===== config.mk =====
export PLATFORM = asap7
export DESIGN_NAME = key_conditioner
export DESIGN_NICKNAME = d
export VERILOG_FILES = /design/src/rtl/galaga_input_pkg.sv /design/src/rtl/key_debounce_channel.sv /design/src/rtl/key_conditioner.sv
export SDC_FILE = /design/constraint.sdc
export NUM_CORES = 1
export LEC_CHECK = 0
export CORE_ASPECT_RATIO = 1.2
export CORE_UTILIZATION = 45
export CORNER = WC
export DETAILED_ROUTE_END_ITERATION = 8
export DONT_BUFFER_PORTS = 1
export PLACE_DENSITY = 0.7
export SYNTH_ARGS = -nofsm -noshare
export SYNTH_HDL_FRONTEND = slang
export SYNTH_SLANG_ARGS = --single-unit

===== constraint.sdc =====
# times in ps, capacitances in fF
create_clock -name CLOCK_50 -period 1260 [get_ports CLOCK_50]
set_input_delay 252 -clock CLOCK_50 [delete_from_list [all_inputs] [get_ports CLOCK_50]]
set_output_delay 252 -clock CLOCK_50 [all_outputs]
set_load 0.5 [all_outputs]

===== src/rtl/galaga_input_pkg.sv =====
// rtl/galaga_input_pkg.sv - shared types and 50 MHz timing defaults for the key conditioner
// Purpose: per-channel FSM state encoding, default cycle counts, counter sizing helper.
// Ports: none (package).
package galaga_input_pkg;

   typedef enum logic [2:0] {
      RELEASED,
      PRESS_WAIT,
      HELD,
      REPEATING,
      RELEASE_WAIT
   } key_state_t;

   // Defaults for a 50 MHz CLOCK_50
   localparam int DEF_DEBOUNCE_CYCLES = 250000;    // 5 ms
   localparam int DEF_REPEAT_DELAY    = 25000000;  // 0.5 s
   localparam int DEF_REPEAT_RATE     = 5000000;   // 0.1 s

   function automatic int max3(input int a, input int b, input int c);
      int m;
      m = a;
      if (b > m) m = b;
      if (c > m) m = c;
      return m;
   endfunction

endpackage


===== src/rtl/key_debounce_channel.sv =====
// rtl/key_debounce_channel.sv - one push-button channel: synchroniser, debounce FSM, auto-repeat
// Purpose: turns one raw, bouncing pin into a clean level plus press/release/repeat strobes.
// Ports:
//   i_clk      system clock
//   i_rst      asynchronous active-high reset
//   i_key_raw  unsynchronised pin
//   o_level    debounced pressed level (1 = pressed)
//   o_press    1-cycle strobe on accepted press
//   o_release  1-cycle strobe on accepted release
//   o_repeat   1-cycle strobe per auto-repeat tick
module key_debounce_channel
   import galaga_input_pkg::*;
#(
   parameter int DEBOUNCE_CYCLES = DEF_DEBOUNCE_CYCLES,
   parameter int REPEAT_EN       = 1,
   parameter int REPEAT_DELAY    = DEF_REPEAT_DELAY,
   parameter int REPEAT_RATE     = DEF_REPEAT_RATE,
   parameter int ACTIVE_LOW      = 1
) (
   input  logic i_clk,
   input  logic i_rst,
   input  logic i_key_raw,
   output logic o_level,
   output logic o_press,
   output logic o_release,
   output logic o_repeat
);

   localparam int CW = $clog2(max3(DEBOUNCE_CYCLES, REPEAT_DELAY, REPEAT_RATE)) + 1;
   localparam logic [CW-1:0] DEB_LAST  = CW'(DEBOUNCE_CYCLES - 1);
   localparam logic [CW-1:0] DLY_LAST  = CW'(REPEAT_DELAY - 1);
   localparam logic [CW-1:0] RATE_LAST = CW'(REPEAT_RATE - 1);
   // Synchroniser resets to the idle pin value so leaving reset never looks like a press
   localparam logic REL_PIN = (ACTIVE_LOW != 0) ? 1'b1 : 1'b0;

   logic          r_s1, r_s2;
   key_state_t    r_state, w_state_nxt;
   logic [CW-1:0] r_cnt, w_cnt_nxt;
   logic          r_level, w_level_nxt;
   logic          r_press, w_press_nxt;
   logic          r_release, w_release_nxt;
   logic          r_repeat, w_repeat_nxt;
   logic          w_pressed;

   assign w_pressed = (ACTIVE_LOW != 0) ? ~r_s2 : r_s2;

   always_ff @(posedge i_clk or posedge i_rst) begin
      if (i_rst) begin
         r_s1      <= REL_PIN;
         r_s2      <= REL_PIN;
         r_state   <= RELEASED;
         r_cnt     <= '0;
         r_level   <= 1'b0;
         r_press   <= 1'b0;
         r_release <= 1'b0;
         r_repeat  <= 1'b0;
      end else begin
         r_s1      <= i_key_raw;
         r_s2      <= r_s1;
         r_state   <= w_state_nxt;
         r_cnt     <= w_cnt_nxt;
         r_level   <= w_level_nxt;
         r_press   <= w_press_nxt;
         r_release <= w_release_nxt;
         r_repeat  <= w_repeat_nxt;
      end
   end

   always_comb begin
      w_state_nxt   = r_state;
      w_cnt_nxt     = r_cnt;
      w_level_nxt   = r_level;
      w_press_nxt   = 1'b0;
      w_release_nxt = 1'b0;
      w_repeat_nxt  = 1'b0;
      case (r_state)
         RELEASED: begin
            if (w_pressed) begin
               w_state_nxt = PRESS_WAIT;
               w_cnt_nxt   = '0;
            end
         end
         PRESS_WAIT: begin
            if (!w_pressed) begin
               w_state_nxt = RELEASED;
               w_cnt_nxt   = '0;
            end else if (r_cnt == DEB_LAST) begin
               w_state_nxt = HELD;
               w_level_nxt = 1'b1;
               w_press_nxt = 1'b1;
               w_cnt_nxt   = '0;
            end else begin
               w_cnt_nxt = r_cnt + 1'b1;
            end
         end
         HELD: begin
            if (!w_pressed) begin
               w_state_nxt = RELEASE_WAIT;
               w_cnt_nxt   = '0;
            end else if (REPEAT_EN != 0) begin
               if (r_cnt == DLY_LAST) begin
                  w_state_nxt  = REPEATING;
                  w_repeat_nxt = 1'b1;
                  w_cnt_nxt    = '0;
               end else begin
                  w_cnt_nxt = r_cnt + 1'b1;
               end
            end else begin
               w_cnt_nxt = '0;
            end
         end
         REPEATING: begin
            if (!w_pressed) begin
               w_state_nxt = RELEASE_WAIT;
               w_cnt_nxt   = '0;
            end else if (r_cnt == RATE_LAST) begin
               w_repeat_nxt = 1'b1;
               w_cnt_nxt    = '0;
            end else begin
               w_cnt_nxt = r_cnt + 1'b1;
            end
         end
         RELEASE_WAIT: begin
            // A bounce back to pressed keeps the level and restarts the repeat delay
            if (w_pressed) begin
               w_state_nxt = HELD;
               w_cnt_nxt   = '0;
            end else if (r_cnt == DEB_LAST) begin
               w_state_nxt   = RELEASED;
               w_level_nxt   = 1'b0;
               w_release_nxt = 1'b1;
               w_cnt_nxt     = '0;
            end else begin
               w_cnt_nxt = r_cnt + 1'b1;
            end
         end
         default: begin
            w_state_nxt = RELEASED;
            w_cnt_nxt   = '0;
            w_level_nxt = 1'b0;
         end
      endcase
   end

   assign o_level   = r_level;
   assign o_press   = r_press;
   assign o_release = r_release;
   assign o_repeat  = r_repeat;

endmodule


===== src/rtl/key_conditioner.sv =====
// rtl/key_conditioner.sv - N-channel push-button conditioner for the galaga game logic
// Purpose: one independent debounce/repeat channel per KEY pin, plus an any-press summary.
// Ports:
//   CLOCK_50     system clock
//   Reset        asynchronous active-high reset
//   key_raw      unsynchronised button pins
//   key_level    debounced pressed level (1 = pressed)
//   key_press    1-cycle strobe on accepted press
//   key_release  1-cycle strobe on accepted release
//   key_repeat   1-cycle strobe per auto-repeat tick
//   any_press    OR of key_press
module key_conditioner
   import galaga_input_pkg::*;
#(
   parameter int N_KEYS          = 4,
   parameter int DEBOUNCE_CYCLES = DEF_DEBOUNCE_CYCLES,
   parameter int REPEAT_EN       = 1,
   parameter int REPEAT_DELAY    = DEF_REPEAT_DELAY,
   parameter int REPEAT_RATE     = DEF_REPEAT_RATE,
   parameter int ACTIVE_LOW      = 1
) (
   input  logic              CLOCK_50,
   input  logic              Reset,
   input  logic [N_KEYS-1:0] key_raw,
   output logic [N_KEYS-1:0] key_level,
   output logic [N_KEYS-1:0] key_press,
   output logic [N_KEYS-1:0] key_release,
   output logic [N_KEYS-1:0] key_repeat,
   output logic              any_press
);

   for (genvar g = 0; g < N_KEYS; g++) begin : g_chan
      key_debounce_channel #(
         .DEBOUNCE_CYCLES (DEBOUNCE_CYCLES),
         .REPEAT_EN       (REPEAT_EN),
         .REPEAT_DELAY    (REPEAT_DELAY),
         .REPEAT_RATE     (REPEAT_RATE),
         .ACTIVE_LOW      (ACTIVE_LOW)
      ) u_chan (
         .i_clk     (CLOCK_50),
         .i_rst     (Reset),
         .i_key_raw (key_raw[g]),
         .o_level   (key_level[g]),
         .o_press   (key_press[g]),
         .o_release (key_release[g]),
         .o_repeat  (key_repeat[g])
      );
   end

   // key_press bits are already registered, so this stays aligned with them
   assign any_press = |key_press;

endmodule


# Word level (Yosys, flattened, before mapping)

Cells that the tools add are included.

Add/sub/neg operators: 4
Equality and inequality tests: 64
Reductions and logical operators: 17
Bitwise logic cells: 4
Multiplexer cells: 132

Operators with widths:

| operator                                                                | count |
|---|---|
| 26-bit two-way mux                                                      | 32 |
| 26-bit one-hot mux with 5 select lines                                  | 4 |
| 26-bit by 1-bit adder with 26-bit output, second input constant         | 4 |
| 26-bit by 18-bit equality test with 1-bit output, second input constant | 4 |
| 26-bit by 23-bit equality test with 1-bit output, second input constant | 4 |
| 26-bit by 25-bit equality test with 1-bit output, second input constant | 4 |
| 3-bit two-way mux                                                       | 32 |
| 3-bit one-hot mux with 5 select lines                                   | 4 |
| 1-bit two-way mux                                                       | 52 |
| 5-bit AND reduction                                                     | 8 |
| 2-bit by 1-bit inequality test with 1-bit output, second input constant | 16 |
| 3-bit by 2-bit equality test with 1-bit output, second input constant   | 8 |
| 3-bit by 1-bit inequality test with 1-bit output, second input constant | 8 |
| 2-bit inequality test, second input constant                            | 8 |
| 3-bit by 1-bit equality test with 1-bit output, second input constant   | 4 |
| 3-bit equality test, second input constant                              | 4 |
| 3-bit logical NOT                                                       | 4 |
| 3-bit inequality test, second input constant                            | 4 |
| 1-bit one-hot mux with 3 select lines                                   | 4 |
| 3-bit OR reduction                                                      | 4 |
| 1-bit one-hot mux with 2 select lines                                   | 4 |
| 1-bit NOT                                                               | 4 |
| 4-bit OR reduction                                                      | 1 |

Bits in registers: 140
Input port bits: 6

# Longest topological paths before layout

Gate-level depths: netlist (run 1).

Depth after elaboration: 4
Gate-level depth with buffers: 11

# Cells and area by module

A second synthesis (run 1) with hierarchy kept.

Cell total of the unflattened synthesis: 1054
Area, all modules: 136.381 um^2

Modules (own cells, without submodules):

| module                                      | cells each | area an instance (um^2) | seq. area each (um^2) | times used |
|---|---|---|---|---|
| key_debounce_channel (g_chan[1].u_chan ...) | 259        | 34.467                  | 13.268                | 2 |
| key_debounce_channel (g_chan[0].u_chan)     | 306        | 37.485                  | 13.268                | 1 |
| key_debounce_channel (g_chan[3].u_chan)     | 229        | 29.860                  | 13.268                | 1 |
| key_conditioner                             | 1          | 0.102                   | 0.000                 | 1 |

# Least setup slack after synthesis (run 1)

OpenSTA, ideal clock, no wires.

Kind: register to register
Start: reg g_chan[1].u_chan.r_cnt[0]
End: reg g_chan[1].u_chan.r_cnt[25]
Path buffers: 2
Setup time: 33.9 ps
Cell stages (with the launch flop): 10
Setup slack: 586.8 ps
Required time: 1226.1 ps
Arrival time: 639.4 ps
Clock period less this slack: 673.2 ps
Path through: DFFASRHQNx1 > OR4x1 > OR5x1 > OR5x1 > BUFx3 > OR4x1 > BUFx2 > OR5x1 > XOR2x2 > AND2x2

Cells in the longest elaborated chain, start to end: 4

Ends and longest elaborated chain:

| item                                                             | RTL line                   | text |
|---|---|---|
| start, declared                                                  | key_debounce_channel.sv:38 | `logic [CW-1:0] r_cnt, w_cnt_nxt;` |
| start signal, assigned                                           | key_debounce_channel.sv:61 | `r_cnt <= w_cnt_nxt;` |
| 26-bit by 1-bit adder with 26-bit output (tied with other cells) | -                          |  |
| 26-bit two-way mux, on equally long branches (2 in series)       | -                          |  |
| 26-bit one-hot mux with 5 select lines *                         | key_debounce_channel.sv:76 | `case (r_state)` |

Every way passes the cells marked *; elsewhere a longest branch is shown, timed or not.
A chain may end at the register's enable or synchronous reset.

# Final worst setup path (run 1)

Start: reg g_chan[0].u_chan.r_cnt[0]
End: reg g_chan[0].u_chan.r_cnt[11]

Cells in the longest elaborated chain, start to end: 4

Ends and longest elaborated chain:

| item                                                             | RTL line |
|---|---|
| start, declared                                                  | key_debounce_channel.sv:38 |
| start signal, assigned                                           | key_debounce_channel.sv:61 |
| 26-bit by 1-bit adder with 26-bit output (tied with other cells) | - |
| 26-bit two-way mux, on equally long branches (2 in series)       | - |
| 26-bit one-hot mux with 5 select lines *                         | key_debounce_channel.sv:76 |

Marks and branches as above.

==> results of run 1 <==
[synthesized netlist by cell type (all sizes together)]
cell         n
DFFASRHQN  140
INV        128
AO21        82
AND3        68
BUF         67
OR3         45
NOR2        39
OR4         38
AND2        36
AND4        35
NAND2       33
OR2         28
OAI21       18
AND5        17
OA21        16
OR5         15
OA211       13
XNOR2       10
XOR2         9
AOI21        7
AO32         6
AO221        5
AO22         4
AOI211       4
NOR3         4
OAI22        4
NAND3        3
AO31         1
TIEHI        1
[report_power, final]
part	internal (mW)	switching, mW	leakage (nW)
registers	0.0639	0.00499	261
logic	0.0125	0.0213	907
clock network	0.0520	0.0431	94.2
total	0.128	0.0694	1260
[logic make-up (layout without fill, tap and decap cells)]
group | count (synthesis) | after routing | share of synthesized area (%)
AOI/OAI and AO/OA | 160 | 160 | 14.21
DFF | 140 | 140 | 45.12
and+or+nand+nor | 361 | 361 | 28.98
buffers and inverters | 195 | 163 | 9.062
xor gates and xnor gates | 19 | 19 | 2.591
other | 1 | 140 | 0.03719
[through the flow]
step	instance area (um^2)	std cells
floorplan	123.7	1015
global placement	122.8	1081
detailed placement	122.8	1081
CTS	127.6	1113
global route	127.6	1113
finish	127.6	1113
[metal layers]
metal | part of all wire (%) | track usage [%]
M3 | 54 | 15.99
M2 | 38 | 16.38
M7 | 0 | 0
M6 | 0 | 0
M4 | 6.3 | 1.655
M5 | 1.6 | 1.872
[cells in the final DEF (no fill, tap or decap), types with 5 or more instances in the layout]
cell         synthesis  routed
NOR2x1              39      39
AO221x1              5       5
OR4x1               38      38
INVx3                0       6
AND3x1              68      68
XNOR2x2             10      10
XOR2x2               9       9
OA211x2             13      13
BUFx10               0      16
OR3x1               45      45
OA21x2              16      16
OAI21x1             18      18
AND5x1              17      17
AND4x1              35      35
AND2x2              36      36
AOI21x1              7       7
INVx1              128     127
OR2x2               28      28
AO21x1              82      82
AO32x1               6       6
DFFASRHQNx1        140     140
NAND2x1             33      33
OR5x1               15      15
TIEHIx1              1     140
[registers in the layout, summed over array words and instances (netlist names)]
signal / cells
g_chan.u_chan.o_press: 4
g_chan.u_chan.r_state: 12
g_chan.u_chan.o_level: 4
g_chan.u_chan.r_cnt: 104
g_chan.u_chan.r_s1: 4
g_chan.u_chan.o_release: 4
g_chan.u_chan.o_repeat: 4
g_chan.u_chan.r_s2: 4
[area by class of cell]
class / count / area, um^2 / area share, %
clock buffer: 19 / 3.718 / 2.914
clock inverter: 13 / 1.123 / 0.8798
inverter: 128 / 5.642 / 4.422
multi-input combinational: 540 / 53.84 / 42.20
sequential: 140 / 53.07 / 41.59
tap: 130 / 3.791 / 2.971
tie: 140 / 6.124 / 4.799
timing repair buffer: 3 / 0.2916 / 0.2285
[worst register-to-register path: stages, from the launching register on]
cell and delay (ps):
DFFASRHQNx1 107, OR4x1 93, OR4x1 88, OR5x1 76, OR5x1 83, AO221x1 48
AO221x1 127, OA211x2 114
[worst max path at each step]
stage,from,end,slack (ps),cells past startpoint
4_1_cts,g_chan[0].u_chan.r_cnt[0]$_DFFE_PP0P_,g_chan[0].u_chan.r_cnt[11]$_DFFE_PP0P_,512,7
3_3_place_gp,g_chan[0].u_chan.r_cnt[0]$_DFFE_PP0P_,g_chan[0].u_chan.r_cnt[11]$_DFFE_PP0P_,524,7
3_5_place_dp,g_chan[0].u_chan.r_cnt[0]$_DFFE_PP0P_,g_chan[0].u_chan.r_cnt[11]$_DFFE_PP0P_,518,7
6_report,g_chan[0].u_chan.r_cnt[0]$_DFFE_PP0P_,g_chan[0].u_chan.r_cnt[11]$_DFFE_PP0P_,510,7
2_1_floorplan,Reset,g_chan[0].u_chan.r_s1$_DFF_PP1_,138,1
5_1_grt,g_chan[0].u_chan.r_cnt[1]$_DFFE_PP0P_,g_chan[0].u_chan.r_cnt[11]$_DFFE_PP0P_,484,7
==> results.toml, run 1 <==
[power_and_ir_drop]
power_leakage_nw = 1262
vdd.ir_drop.worst_mv = 1.066
power_mw = 0.1991
power_density_nw_per_um2 = 1560

[worst_setup_path]
crit_arrival_ps = 864
crit_chain = "OR4x1 > OR4x1 > OR5x1 > OR5x1 > AO221x1 > AO221x1 > OA211x2"
crit_buf_inv = 0
slowest_stage = "AO221x1"
critPathMaxFanout = 26
r2r_cells = 7
r2r_start = "g_chan[0].u_chan.r_cnt[0]$_DFFE_PP0P_"
crit_type = "reg -> reg"
reg2reg_to = "g_chan[0].u_chan.r_cnt[11]$_DFFE_PP0P_"
max_stage_delay_ps = 127
r2r_slack_ps = 510
cp-end-kind = "flop"
cp_top_family = "simple AND/OR/NAND/NOR gates"
start_kind = "flop"
required_ps = 1373

[global_route]
grt_pass1_vias = 7212
grt_util_all_layers_pct = 7.394
grt_first_pass_wirelength_um = 3294
grt_max_degree = 90
grt_overflow = 0

[timing]
setup_violations = 0
timing.fmax_ghz = 1.332
setup_ws_ps = 509.5
worst_pin_slew_ps = 262.4
min_period_ps = 750.5
grt_setup_unrepaired = "no"
hold_violations = 0
whs_ps = 62.08
clock_skew_ps = 8.035
slew_headroom_pct = 17.99
timing.final.crit_share_pct = 59.56
setup_tns_ps = 0
finalMaxSlewViolations = 0

[layout]
antenna_cells = 0
fin_util_pct = 49.50
nets = 976
drive_gt1_share_pct = 15.16
syn_to_final_growth_pct = 8.491
nFillCells = 1356

[floorplan]
die_height_um = 19.71
dieArea_um2 = 330.3
fp.dieW_um = 16.76
io-pin-count = 23
rows = 65
start_util_pct = 45.63
core_area_um2 = 257.8

[placement]
gp_congestion = 0.5620
place_ws_ps = 518.4
post-dp-hpwl_um = 1368
portBuffers = 0

[route]
drt-total-wl_um = 1965
vias_per_cell = 7.140
vias = 7947
drc = 0
drtAntennaViolNets = 0
routed-wl-m4_um = 124
wl_m3_um = 1062
dr.pass1.iters = 4
wl_per_cell_um = 1.765
wl_m2_um = 747
drt_iter0_markers = 198

[synthesis]
netlist_area_um2 = 117.6
netlist_instances = 876
synthTopCellsByArea = "DFFASRHQNx1, AO21x1, AND3x1, INVx1, BUFx2"
syn_avg_cell_area_um2 = 0.1343
synth-warning-count = 1
synth_cell_type_count = 31
synth-seq-cells = 140
yosys.area.top_type = "DFFASRHQNx1"
netlist.area_leader.share_pct = 45.12
ys_seq_area_share_pct = 45.12

[min_path]
whs_endpoint = "g_chan[3].u_chan.r_s2$_DFF_PP1_"
min_from = "g_chan[3].u_chan.r_s1$_DFF_PP1_"
hold_path_class = "reg -> reg"
holdPathStages = 1

[clocking]
cts_sinks = 140
cts_max_level = 4
cts_max_path_buffers = 2
postCtsSetupBuffers = 0
cts_root_buf = "BUFx4"
path_clk_slew_ps = 24
insertion_delay_ps = 127
cts_tree = "done"
cts_inserted_buffers = 17
post_cts_resized = 0
cts_hold_buf = 0

[job]
cap_violations = 0

[outcome]
status = "completed"
No activity file was read; power rests on OpenSTA's default activity.
==> run 2, diff against run 1 <==
Clock period 1260 ps to 760 ps, I/O delays scaled along.
==> run 2 against run 1 <==
Against the previous run: cell area grew 1.0%; flip-flop and latch count is the same; clock-buffer cell count grew 5; largest cell class unchanged; clock power grew 79%; largest power group unchanged; sequential share of layout area shrank 0.41 points; via count grew 1.1%; clock skew grew 0.36 ps; hold slack lost 34 ps.
==> results.toml, run 2 (synthesis gave the netlist of run 1 again) <==
[timing]
clock_skew_ps = 8.394
setup_tns_ps = 0
worst_pin_slew_ps = 259.0
min_period_ps = 674.5
grt_setup_unrepaired = "no"
timing.fmax_ghz = 1.482
timing.final.crit_share_pct = 88.76
slew_headroom_pct = 19.06
setup_violations = 0
whs_ps = 28.15
finalMaxSlewViolations = 0
hold_violations = 0

[clocking]
path_clk_slew_ps = 22
post_cts_resized = 0
cts_sinks = 140
cts_root_buf = "BUFx4"
cts_max_path_buffers = 2
cts_tree = "done"
cts_max_level = 4
cts_inserted_buffers = 17
insertion_delay_ps = 125

[floorplan]
rows = 65
die_height_um = 19.71
core_area_um2 = 257.8
io-pin-count = 23
fp.dieW_um = 16.76
dieArea_um2 = 330.3
start_util_pct = 45.63

[worst_setup_path]
crit_arrival_ps = 785
slowest_stage = "DFFASRHQNx1"
crit_chain = "OR4x1 > OR2x2 > OR5x1 > OA211x2 > OR3x1 > OR2x2 > OA211x2"
cp-end-kind = "flop"
start_kind = "flop"
required_ps = 871
crit_buf_inv = 0
crit_type = "reg -> reg"
cp_top_family = "simple AND/OR/NAND/NOR gates"
critPathMaxFanout = 21
max_stage_delay_ps = 117

[placement]
placedCellCount = 1086
gp_congestion = 0.5735
post-dp-hpwl_um = 1417
portBuffers = 0

[route]
vias_per_cell = 7.167
dr.pass1.iters = 4
vias = 8034
drc = 0
drt-total-wl_um = 2005
wl_per_cell_um = 1.789
drtAntennaViolNets = 0
drt_iter0_markers = 212

[layout]
largestRegisters = "g_chan.u_chan.r_cnt: 104 flops, g_chan.u_chan.r_state: 12 flops"
syn_to_final_growth_pct = 9.582
largest_reg_flops = 104
layout_common_cells = "DFFASRHQNx1, TIEHIx1, INVx1"
antenna_cells = 0
drive_gt1_share_pct = 15.84
instances_no_fill = 1121
fin_util_pct = 50.00
nets = 985
regMostFlops = "g_chan.u_chan.r_cnt"

[global_route]
grt_max_degree = 93
grt_overflow = 0
grt_first_pass_wirelength_um = 3343
grt_pass1_vias = 7337
grt_util_all_layers_pct = 7.505

[min_path]
hold_path_class = "in -> reg"

[power_and_ir_drop]
power_leakage_nw = 1290
vdd.ir_drop.worst_mv = 1.587
power_density_nw_per_um2 = 2663

[outcome]
status = "completed"

[job]
cap_violations = 0
==> run 2: worst reg2reg max path, stage by stage, from the launching register on <==
cell         delay, ps
DFFASRHQNx1        117
OR4x1               97
OR2x2               51
OR5x1               79
OA211x2             73
OR3x1               79
OR2x2               82
OA211x2             83
==> run 2: power breakdown <==
part / internal, mW / switching, mW / leakage [nW] / total [mW]
clock network: 0.103 / 0.0668 / 106 / 0.170
logic: 0.0214 / 0.0358 / 923 / 0.0581
registers: 0.106 / 0.00837 / 261 / 0.115
==> run 2: through the flow <==
stage	power (mW)	area (um^2)	setup slack [ps]
floorplan	0.1727	123.7	86.76
global placement	0.1741	123.3	102.5
detailed placement	0.1745	123.3	93.61
CTS	0.3456	128.9	88.11
global route	0.3553	128.9	64.82
finish	0.3432	128.9	85.45
==> run 2: final timing paths <==
kind	to	slack [ps]	cells past startpoint	startpoint
setup reg to reg	g_chan[1].u_chan.r_cnt[13]$_DFFE_PP0P_	85	7	g_chan[1].u_chan.r_cnt[0]$_DFFE_PP0P_
setup / recovery	g_chan[1].u_chan.r_cnt[13]$_DFFE_PP0P_	85	7	g_chan[1].u_chan.r_cnt[0]$_DFFE_PP0P_
min in group asynchronous	g_chan[1].u_chan.o_release$_DFF_PP0_	39	1	Reset
max in group asynchronous	g_chan[3].u_chan.r_cnt[20]$_DFFE_PP0P_	513	2	Reset
hold reg to reg	g_chan[0].u_chan.r_s2$_DFF_PP1_	61	1	g_chan[0].u_chan.r_s1$_DFF_PP1_
hold / removal	g_chan[3].u_chan.r_s1$_DFF_PP1_	28	1	key_raw[3]
==> run 2: per-layer routing <==
layer  routed length [um]  GRT usage (%)  vias up
M7                      0              0        -
M6                      0              0        0
M5                     36          1.958        0
M4                    117          1.514       33
M3                   1076          16.19      321
M2                    774          16.79     4602
M1                      -              -     3078
==> run 2: layout make-up <==
class	instances	area (um^2)
Clock buffer	24	4.709
Timing Repair Buffer	12	1.079
Inverter	128	5.672
Sequential cell	140	53.07
Clock inverter	7	0.5978
Multi-Input combinational cell	540	53.84
Tap cell	130	3.791
Tie cell	140	6.124
Fill cell	1313	128.9
==> run 2: timing repair <==
| item | CTS | global route |
|---|---|---|
| hold buffers | 4 | 0 |
| hold endpoints to repair | 4 | 0 |
| setup buffers | 0 | 0 |
==> run 3, diff against run 2 <==
Settings changed: SLEW_MARGIN from default to 20.
Clock period 760 ps to 720 ps, I/O delays scaled along.
==> run 3 against run 2 <==
Against the previous run: worst setup slack got worse by 25 ps; clock power barely moved; register-to-register slack got worse by 25 ps; hold slack worse by 11 ps; clock-buffer cell count down 4; maximum frequency increased by 2.3%; die area unchanged.
==> results.toml, run 3 (synthesis gave the netlist of run 1 again) <==
[outcome]
status = "completed"

[floorplan]
core_area_um2 = 257.8
fp.dieW_um = 16.76
io-pin-count = 23
rows = 65
die_height_um = 19.71
start_util_pct = 45.63
dieArea_um2 = 330.3

[worst_setup_path]
r2r_start = "g_chan[1].u_chan.r_cnt[0]$_DFFE_PP0P_"
crit_arrival_ps = 754
reg2reg_to = "g_chan[1].u_chan.r_cnt[25]$_DFFE_PP0P_"
start_kind = "flop"
critPathMaxFanout = 8
cp-end-kind = "flop"
r2r_slack_ps = 61
crit_type = "reg -> reg"
r2r_cells = 7
required_ps = 815

[timing]
clock_skew_ps = 8.213
grt_setup_unrepaired = "no"
hold_violations = 0
min_period_ps = 659.5
finalMaxSlewViolations = 0
setup_violations = 0
timing.fmax_ghz = 1.516
timing.final.crit_share_pct = 91.59
slew_headroom_pct = 30.62
setup_tns_ps = 0
worst_pin_slew_ps = 222.0

[clocking]
cts_tree = "done"
cts_root_buf = "BUFx4"
cts_sinks = 140
cts_max_level = 4
cts_max_path_buffers = 2
insertion_delay_ps = 127
postCtsSetupBuffers = 0
cts_inserted_buffers = 17
post_cts_resized = 0
path_clk_slew_ps = 24

[placement]
post-dp-hpwl_um = 1436
portBuffers = 0
placedCellCount = 1094
gp_congestion = 0.5722

[layout]
largest_reg_flops = 104
antenna_cells = 0
drive_gt1_share_pct = 16.52
instances_no_fill = 1129
regMostFlops = "g_chan.u_chan.r_cnt"
layout_common_cells = "DFFASRHQNx1, TIEHIx1, INVx1"
nFillCells = 1336
nets = 993
syn_to_final_growth_pct = 10.19
largestRegisters = "g_chan.u_chan.r_cnt: 104 flops, g_chan.u_chan.r_state: 12 flops"

[route]
drt_iter0_markers = 208
drc = 0
drt-total-wl_um = 2021
dr.pass1.iters = 4
wl_per_cell_um = 1.790
vias = 8016
drtAntennaViolNets = 0
vias_per_cell = 7.100

[min_path]
min_from = "key_raw[3]"
whs_endpoint = "g_chan[3].u_chan.r_s1$_DFF_PP1_"
holdPathStages = 1
hold_path_class = "in -> reg"

[power_and_ir_drop]
vdd.ir_drop.worst_mv = 1.814
power_density_nw_per_um2 = 2742
power_leakage_nw = 1294
power_mw = 0.3554

[global_route]
grt_overflow = 0
grt_util_all_layers_pct = 7.493
grt_first_pass_wirelength_um = 3328
grt_max_degree = 72
grt_pass1_vias = 7273

[job]
cap_violations = 0
==> run 3: cell types whose count changed in the layout (fill, tap and decap cells not counted), sizes merged <==
cell,before,now
CKINVDC,0,2
INV,135,137
BUF,36,40
==> run 3: layout make-up <==
type / instances / area [um^2] / area share [%]
clock buffer: 20 / 3.951 / 3.049
tie: 140 / 6.124 / 4.725
tap: 130 / 3.791 / 2.925
inverter: 128 / 5.672 / 4.376
clock inverter: 11 / 1.414 / 1.091
sequential: 140 / 53.07 / 40.95
timing repair buffer: 20 / 1.735 / 1.339
multi-input combinational: 540 / 53.84 / 41.55
==> run 3: report_power, final <==
group	switching [mW]	internal [mW]
combinational	0.0382	0.0239
clock	0.0757	0.0957
sequential	0.00869	0.112
total	0.123	0.231
==> run 3: how the worst max path moves through the flow <==
| stage | from | depth (start not counted) | slack, ps | endpoint |
|---|---|---|---|---|
| after floorplan | g_chan[1].u_chan.r_cnt[0]$_DFFE_PP0P_ | 9 | 47 | g_chan[1].u_chan.r_cnt[25]$_DFFE_PP0P_ |
| after global placement | g_chan[1].u_chan.r_cnt[0]$_DFFE_PP0P_ | 7 | 71 | g_chan[1].u_chan.r_cnt[25]$_DFFE_PP0P_ |
| after detailed placement | g_chan[1].u_chan.r_cnt[0]$_DFFE_PP0P_ | 7 | 66 | g_chan[1].u_chan.r_cnt[25]$_DFFE_PP0P_ |
| after CTS | g_chan[1].u_chan.r_cnt[0]$_DFFE_PP0P_ | 7 | 62 | g_chan[1].u_chan.r_cnt[25]$_DFFE_PP0P_ |
| after global routing | g_chan[1].u_chan.r_cnt[0]$_DFFE_PP0P_ | 7 | 49 | g_chan[1].u_chan.r_cnt[25]$_DFFE_PP0P_ |
| final | g_chan[1].u_chan.r_cnt[0]$_DFFE_PP0P_ | 7 | 61 | g_chan[1].u_chan.r_cnt[25]$_DFFE_PP0P_ |
==> run 3: timing repair <==
action / in CTS / in global routing
endpoints found under the hold margin: 4 / 0
hold buffers: 4 / 0
endpoints found under the setup margin: 0 / 0
==> run 3: stage by stage <==
stage / setup WS (ps) / util [%] / cell area [um^2] / hold WS, ps
2_1_floorplan: 46.76 / - / 123.7 / 67.23
3_3_place_gp: 70.95 / 47.98 / 123.7 / 67.32
3_5_place_dp: 65.84 / 48.08 / 123.9 / 67.72
4_1_cts: 62.43 / 50.28 / 129.6 / 15.80
5_1_grt: 49.24 / 50.28 / 129.6 / 9.057
6_report: 60.54 / 50.28 / 129.6 / 17.11
==> run 3: worst max-delay path, cell delays in order, from the launching register on <==
cell         delay (ps)
DFFASRHQNx1         116
OR4x1                96
OR5x1                80
OR5x1                78
OR4x1                93
OR5x1                83
XOR2x2               52
AND2x2               28
==> run 3: per-layer routing <==
metal	vias to the layer above	track usage (%)	wire [um]
M3	343	15.95	1085
M1	3094	-	-
M5	0	2.191	43
M4	41	1.655	129
M7	-	0	0
M6	0	0	0
M2	4538	16.66	762
